$ cat config.mk
export PLATFORM = ihp-sg13g2
export DESIGN_NAME = multicycle_sequencer
export DESIGN_NICKNAME = d
export VERILOG_FILES = /design/src/rtl/multicycle_sequencer.sv
export SDC_FILE = /design/constraint.sdc
export NUM_CORES = 1
export LEC_CHECK = 0
export BUFFER_PORTS_ARGS = -buffer_cell sg13g2_buf_4
export CORE_MARGIN = 24
export CORE_UTILIZATION = 42
export CTS_CLUSTER_SIZE = 5
export DETAILED_ROUTE_END_ITERATION = 10
export MAX_ROUTING_LAYER = Metal4
export PLACE_DENSITY = 0.67
export SLEW_MARGIN = 20
export SYNTH_ARGS = -nofsm -noshare
export SYNTH_HDL_FRONTEND = slang
export SYNTH_SLANG_ARGS = --single-unit
$ cat constraint.sdc
create_clock -name clk -period 1.86 [get_ports clk]
set_input_delay 0.372 -clock clk [delete_from_list [all_inputs] [get_ports clk]]
set_output_delay 0.372 -clock clk [all_outputs]
set_load 0.1 [all_outputs]
$ cat src/rtl/multicycle_sequencer.sv
// Multi-cycle RV32I sequencer. A small FSM walks each instruction through
// FETCH / DECODE / EXEC / MEM / WB over one shared memory port and owns every
// datapath write enable. A wait counter bounds how long a memory access may
// stall, and an illegal opcode or a stalled access parks the FSM in HALT with
// a sticky fault that only reset clears.
module multicycle_sequencer #(
  parameter int CNT_W   = 32,
  parameter int TIMEOUT = 255
) (
  input  logic             clk,
  input  logic             rst,
  input  logic             run,
  input  logic [6:0]       opcode,
  input  logic             take_branch,
  input  logic             mem_ready,
  output logic             mem_req,
  output logic             mem_we,
  output logic             addr_sel,
  output logic             ir_we,
  output logic             pc_we,
  output logic             pc_sel,
  output logic             reg_we,
  output logic [1:0]       wb_sel,
  output logic             busy,
  output logic             fault,
  output logic [2:0]       state,
  output logic [CNT_W-1:0] instret
);

  // FSM encoding is visible on the state port, so it is fixed.
  localparam logic [2:0] ST_IDLE   = 3'd0;
  localparam logic [2:0] ST_FETCH  = 3'd1;
  localparam logic [2:0] ST_DECODE = 3'd2;
  localparam logic [2:0] ST_EXEC   = 3'd3;
  localparam logic [2:0] ST_MEM    = 3'd4;
  localparam logic [2:0] ST_WB     = 3'd5;
  localparam logic [2:0] ST_HALT   = 3'd6;

  // Internal opcode class, latched in DECODE so later states do not depend
  // on the IR contents staying put.
  localparam logic [2:0] CL_OPIMM  = 3'd0;
  localparam logic [2:0] CL_OP     = 3'd1;
  localparam logic [2:0] CL_JAL    = 3'd2;
  localparam logic [2:0] CL_BRANCH = 3'd3;
  localparam logic [2:0] CL_LOAD   = 3'd4;
  localparam logic [2:0] CL_STORE  = 3'd5;

  localparam logic [6:0] OPC_OPIMM  = 7'b0010011;
  localparam logic [6:0] OPC_OP     = 7'b0110011;
  localparam logic [6:0] OPC_JAL    = 7'b1101111;
  localparam logic [6:0] OPC_BRANCH = 7'b1100011;
  localparam logic [6:0] OPC_LOAD   = 7'b0000011;
  localparam logic [6:0] OPC_STORE  = 7'b0100011;

  localparam logic [1:0] WB_ALU = 2'b00;
  localparam logic [1:0] WB_MEM = 2'b01;
  localparam logic [1:0] WB_PC4 = 2'b10;

  // The wait counter only needs to hold 0..TIMEOUT-1: the cycle that would
  // carry it to TIMEOUT is the cycle that faults instead.
  localparam int WAIT_W = (TIMEOUT > 1) ? $clog2(TIMEOUT) : 1;
  localparam logic [WAIT_W-1:0] WAIT_LAST = WAIT_W'((TIMEOUT > 0) ? TIMEOUT - 1 : 0);

  logic [2:0]       state_q, state_d;
  logic [2:0]       cls_q, cls_d;
  logic [WAIT_W-1:0] wait_q, wait_d;
  logic [CNT_W-1:0] instret_q, instret_d;
  logic             fault_q, fault_d;

  logic             retire;
  logic             tmo_hit;
  logic             op_legal;
  logic [2:0]       op_cls;
  logic [2:0]       bound_st;

  // Classify the raw opcode; anything outside the six supported classes is illegal.
  always_comb begin
    op_legal = 1'b1;
    op_cls   = CL_OPIMM;
    case (opcode)
      OPC_OPIMM:  op_cls = CL_OPIMM;
      OPC_OP:     op_cls = CL_OP;
      OPC_JAL:    op_cls = CL_JAL;
      OPC_BRANCH: op_cls = CL_BRANCH;
      OPC_LOAD:   op_cls = CL_LOAD;
      OPC_STORE:  op_cls = CL_STORE;
      default:    op_legal = 1'b0;
    endcase
  end

  // A ready arriving on the last allowed cycle wins over the timeout.
  assign tmo_hit  = (TIMEOUT != 0) && (wait_q == WAIT_LAST) && !mem_ready;
  // run is only looked at here (and in IDLE), so dropping it mid-instruction
  // lets the current instruction finish.
  assign bound_st = run ? ST_FETCH : ST_IDLE;

  // Next-state, class latch, wait counter and retire strobe.
  always_comb begin
    state_d = state_q;
    cls_d   = cls_q;
    fault_d = fault_q;
    wait_d  = '0;
    retire  = 1'b0;
    case (state_q)
      ST_IDLE: begin
        if (run) state_d = ST_FETCH;
      end
      ST_FETCH: begin
        if (mem_ready) begin
          state_d = ST_DECODE;
        end else if (tmo_hit) begin
          state_d = ST_HALT;
          fault_d = 1'b1;
        end else begin
          wait_d = wait_q + 1'b1;
        end
      end
      ST_DECODE: begin
        if (op_legal) begin
          cls_d   = op_cls;
          state_d = ST_EXEC;
        end else begin
          state_d = ST_HALT;
          fault_d = 1'b1;
        end
      end
      ST_EXEC: begin
        case (cls_q)
          CL_BRANCH: begin
            retire  = 1'b1;
            state_d = bound_st;
          end
          CL_LOAD, CL_STORE: state_d = ST_MEM;
          default:           state_d = ST_WB;
        endcase
      end
      ST_MEM: begin
        if (mem_ready) begin
          if (cls_q == CL_STORE) begin
            retire  = 1'b1;
            state_d = bound_st;
          end else begin
            state_d = ST_WB;
          end
        end else if (tmo_hit) begin
          state_d = ST_HALT;
          fault_d = 1'b1;
        end else begin
          wait_d = wait_q + 1'b1;
        end
      end
      ST_WB: begin
        retire  = 1'b1;
        state_d = bound_st;
      end
      ST_HALT: begin
        fault_d = 1'b1;
      end
      default: begin
        state_d = ST_IDLE;
      end
    endcase
  end

  assign instret_d = instret_q + {{(CNT_W-1){1'b0}}, retire};

  // State registers; reset abandons any instruction in flight without retiring it.
  always_ff @(posedge clk or posedge rst) begin
    if (rst) begin
      state_q   <= ST_IDLE;
      cls_q     <= CL_OPIMM;
      wait_q    <= '0;
      instret_q <= '0;
      fault_q   <= 1'b0;
    end else begin
      state_q   <= state_d;
      cls_q     <= cls_d;
      wait_q    <= wait_d;
      instret_q <= instret_d;
      fault_q   <= fault_d;
    end
  end

  // Per-state datapath enables, decoded from the current state and latched class.
  always_comb begin
    mem_req  = 1'b0;
    mem_we   = 1'b0;
    addr_sel = 1'b0;
    ir_we    = 1'b0;
    pc_we    = 1'b0;
    pc_sel   = 1'b0;
    reg_we   = 1'b0;
    wb_sel   = WB_ALU;
    case (state_q)
      ST_FETCH: begin
        mem_req = 1'b1;
        ir_we   = mem_ready;
      end
      ST_EXEC: begin
        if (cls_q == CL_BRANCH) begin
          pc_we  = 1'b1;
          pc_sel = take_branch;
        end
      end
      ST_MEM: begin
        mem_req  = 1'b1;
        addr_sel = 1'b1;
        mem_we   = (cls_q == CL_STORE);
        pc_we    = mem_ready && (cls_q == CL_STORE);
      end
      ST_WB: begin
        reg_we = 1'b1;
        pc_we  = 1'b1;
        pc_sel = (cls_q == CL_JAL);
        case (cls_q)
          CL_LOAD: wb_sel = WB_MEM;
          CL_JAL:  wb_sel = WB_PC4;
          default: wb_sel = WB_ALU;
        endcase
      end
      default: ;
    endcase
  end

  assign busy    = (state_q != ST_IDLE) && (state_q != ST_HALT);
  assign fault   = fault_q;
  assign state   = state_q;
  assign instret = instret_q;

`ifndef SYNTHESIS
  // Stores only ever target the ALU address, and PC/IR never update together.
  a_we_addr: assert property (@(posedge clk) disable iff (rst) !(mem_we && !addr_sel));
  a_pc_ir:   assert property (@(posedge clk) disable iff (rst) !(pc_we && ir_we));
`endif

endmodule

==> key figures, run 1 <==
Final layout
  – Total area of sequential cells: 0.00230 sq mm
  – Area overhead of the layout relative to synthesis: 22.4%
  – Utilization after layout: 0.536
  – Multi-input gate area: approximately 0.0019 sq mm
  – Nets: approximately 330
  – Fraction of final layout cells sized beyond drive strength 1: 0.225
  – Count of antenna diodes in the layout: 0
  – Layout filler cell count: 556

Power and ir drop
  – Ratio of total power to cell area: 549 mW/mm^2
  – Fraction of power consumed by sequential logic: 0.533
  – Share of power burned in the clock network: 0.132
  – Final Power: ~2.9 mW
  – Switching part of the total power: 0.341
  – Design internal power: 1.94 mW
  – Switching power summed over all nets: between 1 and 1.5 mW
  – Worst vdd ir: 0.00491 V
  – Combinational Power Share: 0.335
  – Static leakage power: 322 nW

STA
  – Setup repair after global routing missed its margin: no
  – Minimum setup slack in the final design: 0.125 ns
  – Max-fanout violation count: 0
  – Max_slew headroom: 0.891
  – Setup violators final: 0
  – Highest achievable clock rate: 576 MHz
  – Worst clock skew: between 0.003 and 0.004 ns
  – Max-slew violation count: 0
  – Final Hold Fails: 0
  – Min Hold Slack: 0.283 ns
  – Fin crit share: 0.933
  – Minimum period implied by the final worst setup slack: 1.74 ns
  – Slew @ Worst Pin: 0.274 ns

Placed design
  – Port buffer count: 57
  – GPL Wtd Cong: 0.621
  – Placement-stage worst setup slack: 0.284 ns
  – Final HPWL from detailed placement: 6590 microns

Synthesis
  – Post-Synthesis Cell Area: 0.00438 sq mm
  – Total nets after synthesis: 258
  – Mean post-synth cell area: 17.8 sq um
  – Number of cells produced by synthesis: 246
  – Yosys cell types: 29
  – Synthesis-stage register bit count: 47
  – Share of synthesized area occupied by flip-flops and latches: 0.525
  – Synthesis Warnings: 1

Worst setup path
  – Largest delay share family, worst path: simple AND/OR/NAND/NOR gates
  – CP max stage delay: 0.29 ns
  – CP Launch Type: register
  – Critical path cell sequence: nand2b_1, o21ai_1, and2_1, buf_4
  – Worst EP required: 1.49 ns
  – Critical path fanouts, max: 7
  – FF-to-FF path depth: 6
  – Instance count on the critical path: 4
  – Cell at the slowest stage of the critical path: o21ai_1
  – Buffers and inverters on the worst path: 1
  – Critical path class: register to output pin
  – Critical path arrival: 1.36 ns
  – Crit end category: output pin

Route
  – Number of iterations in the first detailed-routing pass: 4
  – DR DRC count: 0
  – Detailed Route Iter0 Violations: 103
  – Number of vias in the routed layout: approximately 1900
  – Final ANT Viol Nets: 0
  – Routed wire length per instance: 25.6 microns
  – WL final: 8190 microns
  – Vias per cell: 5.88

Global route
  – Global-route wire length before repair: 12900 microns
  – Number of global-route vias before repair: 1989
  – Total congestion overflow after global routing: 0
  – Maximum number of pins on one net before global-route repair: 9
  – Number of antenna violations at the first check in global routing: 0
  – Overall Global Routing Usage: 0.0722

Clocking
  – Clk Latency, worst-skew pair: 0.23 ns
  – Clock sink count: 47
  – Post-CTS Hold Buffers: 0
  – Clk buf depth: 2
  – Total CTS buffers: 9
  – TritonCTS clock tree: built
  – Cell at the root of the clock tree: buf_4
  – H-tree depth reported by CTS: 3
  – Post-cts repair resize count: 0
  – Post-CTS setup buffer count: 0
  – Clk pin slew, worst setup/hold paths: 0.04 ns

Floorplanning
  – Height of the die: approximately 150 microns
  – Width of the die: approximately 150 microns
  – Initial cell density of the core: 0.438
  – Number of top-level pins: 58
  – Count of inserted tapcells: 0
  – Number of rows created at floorplan: 26
  – Core Area: 0.0100 sq mm
  – Full die area: 0.0225 sq mm

Hold path
  – Worst hold path cell count: 1
  – Min-delay worst type: register to register

Run
  – Max-cap viol count: 0

Status
  – Outcome: complete, no violations
## through the flow
| stage | cell area, sq um | std cells | TNS (ns) |
|---|---|---|---|
| 2_1_floorplan | 4400 | 246 | -0.113 |
| 3_3_place_gp | 5230 | 310 | 0 |
| 3_5_place_dp | 5230 | 310 | 0 |
| 4_1_cts | 5360 | 320 | 0 |
| 5_1_grt | 5360 | 320 | 0 |
| 6_report | 5360 | 320 | 0 |
## cells in the final DEF (no fill, tap or decap), drive strengths merged
| cell type | instances |
|---|---|
| nor2 | 21 |
| a21o | 2 |
| xor2 | 7 |
| or4 | 2 |
| nand3 | 22 |
| nand4 | 14 |
| o21ai | 11 |
| nor2b | 2 |
| a221oi | 1 |
| nand2b | 5 |
| and2 | 10 |
| nand3b | 4 |
| buf | 80 |
| or2 | 2 |
| mux2 | 1 |
| xnor2 | 33 |
| nor3 | 7 |
| and4 | 5 |
| nor4 | 4 |
| a21oi | 6 |
| inv | 12 |
| dfrbpq | 47 |
| nand2 | 19 |
| a22oi | 1 |
| and3 | 2 |
## final cells by class
type	instances	share of cell area
clock inverters	1	0.00101
repair buffers	71	0.174
multi-input cells	181	0.361
flip-flops and latches	47	0.429
clock buffers	9	0.0244
inverters	11	0.0112
## power by group through the flow
stage          clock, mW  sequential (mW)  combinational [mW]
2_1_floorplan          0             1.80               0.516
3_3_place_gp           0             1.59               0.981
3_5_place_dp           0             1.59               0.989
4_1_cts            0.403             1.57               0.993
5_1_grt            0.443             1.58                1.04
6_report           0.389             1.57               0.985
## registers in the layout, indices dropped and copies added, names as in the netlist
name and count:
wait_q 8, instret 32, state 3, fault 1, cls_q 3
## path summary, 6_finish.rpt
check	startpoint	endpoint	slack [ns]
setup / recovery	state[1]$_DFFE_PP0P_	pc_we	0.12
min in group asynchronous	rst	wait_q[4]$_DFF_PP0_	0.45
setup reg to reg	state[1]$_DFFE_PP0P_	instret[10]$_DFF_PP0_	0.26
hold reg to reg	instret[31]$_DFF_PP0_	instret[31]$_DFF_PP0_	0.28
hold / removal	instret[31]$_DFF_PP0_	instret[31]$_DFF_PP0_	0.28
max in group asynchronous	rst	instret[16]$_DFF_PP0_	0.99
## synthesized netlist by cell type, drive strengths merged
cell type,n,share of area
nor2,21,0.035
inv,11,0.014
nor2b,2,0.0041
mux2,1,0.0041
nand4,14,0.035
nand2b,5,0.010
and4,5,0.017
nand3,22,0.046
buf,7,0.024
nor4,4,0.012
dfrbpq,47,0.53
and3,2,0.0058
xnor2,33,0.11
or4,2,0.0066
and2,10,0.021
a21o,2,0.0058
nor3,7,0.014
a21oi,6,0.012
xor2,7,0.023
nand2,19,0.031
a221oi,1,0.0033
nand3b,4,0.012
or2,2,0.0041
o21ai,11,0.023
a22oi,1,0.0025
## metal layers
metal	global-route usage	vias to the layer above	wire, microns
Metal3	0.0816	8	3800
Metal1	-	1033	-
Metal2	0.132	839	4380
Metal5	-	-	0
Metal4	0	0	19
## cells by family after synthesis
kind of cell,share of synthesized area
xor gates and xnor gates,0.132
buffers and inverters,0.0377
muxes,0.00414
and+or+nand+nor,0.254
DFF,0.525
AOI/OAI and AO/OA,0.0468
No activity file was read; power rests on OpenSTA's default activity.
==> run 2: changes to the inputs <==
BUFFER_PORTS_ARGS = -buffer_cell sg13g2_buf_2   (was -buffer_cell sg13g2_buf_4)
TNS_END_PERCENT = 50   (was not set)
==> run 2 against run 1 <==
- cell count up 0.31%
- maximum frequency down 0.82%
- wire length down 1.2%
- via count up 0.80%
- non-clock buffer count up 1
- die area unchanged
- worst hold slack better by 0.010 ns
- largest cell class unchanged
==> key figures, run 2 (synthesized netlist as in run 1, its figures left out) <==
Status
  – Outcome: complete, no violations

Final layout
  – Multi-input gate area: 0.00193 sq mm
  – Highest-count cells in the layout ignoring fill and taps: 58 x buf_2, 47 x dfrbpq_1, 33 x xnor2_1
  – Non-filler cells in the finished layout: 321
  – Total area of sequential cells: 0.00230 sq mm
  – Layout filler cell count: 599
  – Area overhead of the layout relative to synthesis: 15.4%
  – Count of antenna diodes in the layout: 0
  – Flip-flop count of the largest register after layout: 32
  – Utilization after layout: 0.506
  – Commonest non-fill, non-tap cell in the layout: buf_2
  – Nets: 334
  – Fraction of final layout cells sized beyond drive strength 1: 0.224

STA
  – Max-slew violation count: 0
  – Setup_tns: 0 ns
  – Slew @ Worst Pin: 0.306 ns
  – Highest achievable clock rate: 572 MHz
  – Max-fanout violation count: 0
  – Max_slew headroom: 0.878
  – Setup repair after global routing missed its margin: no
  – Final Hold Fails: 0
  – Minimum setup slack in the final design: 0.111 ns
  – Setup violators final: 0
  – Minimum period implied by the final worst setup slack: 1.75 ns
  – Worst clock skew: 0.00648 ns
  – Fin crit share: 0.941

Clocking
  – Clk Latency, worst-skew pair: about 0.23 ns
  – Clk buf depth: 2
  – Clk pin slew, worst setup/hold paths: 0.05 ns
  – H-tree depth reported by CTS: 3
  – Post-CTS Hold Buffers: 0
  – Clock sink count: 47
  – Cell at the root of the clock tree: buf_4
  – Post-cts repair resize count: 0
  – Total CTS buffers: 9
  – TritonCTS clock tree: built

Worst setup path
  – Critical path cell sequence: nand2b_1, o21ai_1, and2_1, buf_2
  – Worst reg2reg path endpoint: instret[19]$_DFF_PP0_
  – Worst reg2reg startpoint: state[1]$_DFFE_PP0P_
  – Critical path arrival: approximately 1.4 ns
  – Cell at the slowest stage of the critical path: o21ai_1
  – Crit end category: output pin
  – CP max stage delay: 0.29 ns
  – Critical path fanouts, max: 7
  – Setup crit end: pc_we
  – CP Launch Type: register
  – Buffers and inverters on the worst path: 1
  – Worst Setup SP: state[1]$_DFFE_PP0P_
  – Reg2reg setup slack: 0.30 ns
  – Critical path class: register to output pin
  – Worst EP required: about 1.5 ns
  – Instance count on the critical path: 4
  – FF-to-FF path depth: 6
  – Largest delay share family, worst path: simple AND/OR/NAND/NOR gates

Route
  – Routed wire length per instance: 25.2 microns
  – Detailed Route Iter0 Violations: 63
  – Final ANT Viol Nets: 0
  – Number of vias in the routed layout: 1895
  – WL final: 8090 microns
  – Number of iterations in the first detailed-routing pass: 5
  – DR DRC count: 0
  – Vias per cell: 5.90

Global route
  – Total congestion overflow after global routing: 0
  – Maximum number of pins on one net before global-route repair: 9
  – Overall Global Routing Usage: 0.0708
  – Global-route wire length before repair: 12800 microns
  – Number of antenna violations at the first check in global routing: 0
  – Number of global-route vias before repair: a little over 2000

Floorplanning
  – Height of the die: 150 microns
  – Number of top-level pins: 58
  – Initial cell density of the core: 0.438
  – Width of the die: 150 microns
  – Count of inserted tapcells: 0
  – Number of rows created at floorplan: 26
  – Full die area: 0.0225 sq mm
  – Core Area: about 0.01 sq mm

Run
  – Max-cap viol count: 0

Placed design
  – Placement-stage worst setup slack: 0.254 ns
  – Port buffer count: 57
  – Final HPWL from detailed placement: 6410 microns
  – Placed insts: between 300 and 400
  – GPL Wtd Cong: a little over 0.6

Hold path
  – Min-delay worst type: register to register

Power and ir drop
  – Worst vdd ir: between 0.006 and 0.007 V
  – Ratio of total power to cell area: 569 mW/mm^2
  – Static leakage power: 327 nW
  – Final Power: 2.88 mW
[run 2: cell types whose count changed in the layout (fill, tap and decap cells not counted)]
| cell | delta |
|---|---|
| buf_1 | +1 |
| buf_2 | +57 |
| buf_4 | -57 |
[run 2: worst min path at each step]
stage	startpoint	end	slack, ns	depth (start not counted)
final	instret[20]$_DFF_PP0_	instret[20]$_DFF_PP0_	0.29	1
after global routing	opcode[2]	cls_q[1]$_DFFE_PP0P_	0.31	3
after CTS	instret[24]$_DFF_PP0_	instret[24]$_DFF_PP0_	0.30	1
after detailed placement	instret[31]$_DFF_PP0_	instret[31]$_DFF_PP0_	0.28	1
after global placement	instret[31]$_DFF_PP0_	instret[31]$_DFF_PP0_	0.27	1
after floorplan	wait_q[0]$_DFF_PP0_	wait_q[0]$_DFF_PP0_	0.29	1
[run 2: repair_timing]
item                                    in CTS  in global routing
endpoints found under the hold margin        0                  0
endpoints found under the setup margin       0                  1
setup buffers                                0                  1
[run 2: cell type report]
cell class,count,area share
sequential,47,0.455
multi-input combinational,181,0.382
timing repair buffer,72,0.124
clock buffer,9,0.0258
inverter,11,0.0118
clock inverter,1,0.00108
[run 2: worst register-to-register path: stages, from the launching register on]
cell and delay [ns]:
dfrbpq_1 0.25, nand2b_1 0.19, o21ai_1 0.29, and4_2 0.30, buf_1 0.16, nand4_1 0.15
xnor2_1 0.11
[run 2: routing by layer]
metal,vias to the layer above,GRT usage,wire length (microns),part of all wire
Metal5,-,-,0,0
Metal4,0,0,46,0.0057
Metal3,6,0.0835,3830,0.47
Metal2,853,0.125,4210,0.52
Metal1,1036,-,-,-
[run 2: power by group]
group          internal [mW]  switching, mW
sequential              1.49         0.0726
clock                  0.179          0.211
combinational          0.209          0.718
[run 2: metrics by stage]
step,hold WS [ns],instance area (sq um)
after floorplan,0.293,4400
after global placement,0.272,4920
after detailed placement,0.275,4920
after CTS,0.299,5050
after global routing,0.305,5060
final,0.294,5060
==> run 3: changes to the inputs <==
CORE_UTILIZATION = 30   (was 42)
PLACE_DENSITY = 0.51   (was 0.67)
==> run 3 against run 2 <==
- non-clock buffer count up 1
- sequential power about the same
- worst hold slack worse by 0.0038 ns
- cell count up 0.31%
- die area up 26%
- critical path depth up 1
- utilization down 15 points
- clock skew down 0.0036 ns
- wire length up 3.7%
- total power down 0.14%
- largest cell class unchanged
- first-iteration DRC count up 27%
- highest routed layer unchanged
==> key figures, run 3 (synthesized netlist as in run 1, its figures left out) <==
Final layout
  – Nets: between 300 and 400
  – Commonest non-fill, non-tap cell in the layout: buf_2
  – Area overhead of the layout relative to synthesis: 15.6%
  – Layout filler cell count: 924
  – Highest-count cells in the layout ignoring fill and taps: 58 x buf_2, 47 x dfrbpq_1, 33 x xnor2_1
  – Fraction of final layout cells sized beyond drive strength 1: 0.224
  – Multi-input gate area: 0.00193 sq mm
  – Non-filler cells in the finished layout: 322
  – Count of antenna diodes in the layout: 0
  – Flip-flop count of the largest register after layout: 32
  – Total area of sequential cells: 0.00230 sq mm
  – Utilization after layout: 0.359

Floorplanning
  – Initial cell density of the core: 0.310
  – Number of top-level pins: 58
  – Full die area: roughly 0.029 sq mm
  – Width of the die: between 150 and 200 microns
  – Number of rows created at floorplan: 31
  – Height of the die: around 170 microns
  – Count of inserted tapcells: 0
  – Core Area: 0.0141 sq mm

Route
  – Final ANT Viol Nets: 0
  – DR DRC count: 0
  – Vias per cell: 5.91
  – Number of vias in the routed layout: 1903
  – Routed wire length per instance: 26.0 microns
  – Detailed Route Iter0 Violations: 80
  – Number of iterations in the first detailed-routing pass: 4
  – WL final: 8390 microns

Hold path
  – Min-delay worst type: register to register

STA
  – Final Hold Fails: 0
  – Setup repair after global routing missed its margin: no
  – Highest achievable clock rate: 597 MHz
  – Max-slew violation count: 0
  – Minimum setup slack in the final design: 0.186 ns
  – Max_slew headroom: 0.889
  – Minimum period implied by the final worst setup slack: 1.67 ns
  – Slew @ Worst Pin: about 0.28 ns
  – Fin crit share: 0.900
  – Worst clock skew: 0.00288 ns
  – Max-fanout violation count: 0
  – Setup violators final: 0

Power and ir drop
  – Ratio of total power to cell area: 567 mW/mm^2
  – Switching part of the total power: 0.346
  – Final Power: 2.87 mW
  – Static leakage power: 583 nW
  – Design internal power: 1.88 mW
  – Combinational Power Share: 0.323
  – Fraction of power consumed by sequential logic: 0.541
  – Share of power burned in the clock network: 0.136
  – Switching power summed over all nets: 996 uW
  – Worst vdd ir: 0.00608 V

Worst setup path
  – Worst EP required: 1.49 ns
  – CP max stage delay: 0.23 ns
  – Critical path arrival: 1.30 ns
  – Cell at the slowest stage of the critical path: buf_2
  – Reg2reg setup slack: 0.33 ns
  – Crit end category: output pin
  – Critical path cell sequence: buf_1, nand3b_1, o21ai_1, and2_1, buf_2
  – Critical path class: register to output pin
  – CP Launch Type: register
  – Critical path fanouts, max: 7

Clocking
  – Clk Latency, worst-skew pair: 0.22 ns
  – H-tree depth reported by CTS: 3
  – TritonCTS clock tree: built
  – Total CTS buffers: 9
  – Cell at the root of the clock tree: buf_4
  – Clock sink count: 47
  – Clk pin slew, worst setup/hold paths: 0.05 ns
  – Post-cts repair resize count: 0
  – Post-CTS Hold Buffers: 0
  – Clk buf depth: 2

Global route
  – Maximum number of pins on one net before global-route repair: 9
  – Total congestion overflow after global routing: 0
  – Global-route wire length before repair: between 10000 and 15000 microns
  – Number of antenna violations at the first check in global routing: 0
  – Number of global-route vias before repair: 2077
  – Overall Global Routing Usage: 0.0573

Placed design
  – Final HPWL from detailed placement: 6750 microns
  – Placed insts: 311
  – Placement-stage worst setup slack: approximately 0.24 ns
  – GPL Wtd Cong: around 0.64
  – Port buffer count: 57

Run
  – Max-cap viol count: 0

Status
  – Outcome: complete, no violations
## run 3: cell count changes in the layout (fill, tap and decap cells not counted), sizes merged
| cell | delta |
|---|---|
| buf | +1 |
## run 3: worst max-delay path, delay by kind of cell, from the launching register on
family | cells | cell delay [ns]
AOI/OAI and AO/OA | 1 | 0.22
buffers and inverters | 2 | 0.37
DFF | 1 | 0.20
and+or+nand+nor | 2 | 0.28
## run 3: worst paths after layout
check,cells after the start,end,from
min in group asynchronous,2,wait_q[1]$_DFF_PP0_,rst
worst max-delay path,5,pc_we,state[2]$_DFFE_PP0P_
max in group asynchronous,4,instret[10]$_DFF_PP0_,rst
worst max register to register,7,instret[24]$_DFF_PP0_,state[1]$_DFFE_PP0P_
worst min register to register,1,instret[31]$_DFF_PP0_,instret[31]$_DFF_PP0_
worst min-delay path,1,instret[31]$_DFF_PP0_,instret[31]$_DFF_PP0_
## run 3: area by class of cell
cell class,instances,area share
sequential,47,0.454
multi-input combinational,181,0.382
timing repair buffer,73,0.125
clock buffer,9,0.0258
inverter,11,0.0118
clock inverter,1,0.00107
## run 3: timing repair
action                                  CTS  global route
endpoints found under the setup margin    0             1
endpoints found under the hold margin     0             0
setup buffers                             0             1
## run 3: metrics by stage
step / setup TNS [ns] / hold WS, ns / instance area [sq um]
after CTS: 0 / 0.294 / 5060
after floorplan: -0.113 / 0.293 / 4400
after global routing: 0 / 0.299 / 5070
final: 0 / 0.290 / 5070
after detailed placement: 0 / 0.281 / 4920
after global placement: 0 / 0.270 / 4920
## run 3: power by group through the flow
stage	combinational [mW]	clock, mW	sequential, mW
final	0.928	0.392	1.55
after global routing	0.992	0.447	1.57
after CTS	0.939	0.412	1.56
after detailed placement	0.938	0	1.57
after global placement	0.940	0	1.57
after floorplan	0.516	0	1.80
## run 3: metal layers
layer,vias up,routed length (microns),track usage
Metal5,-,0,-
Metal4,0,77,0
Metal3,19,4030,0.0686
Metal2,844,4280,0.100
Metal1,1040,-,-
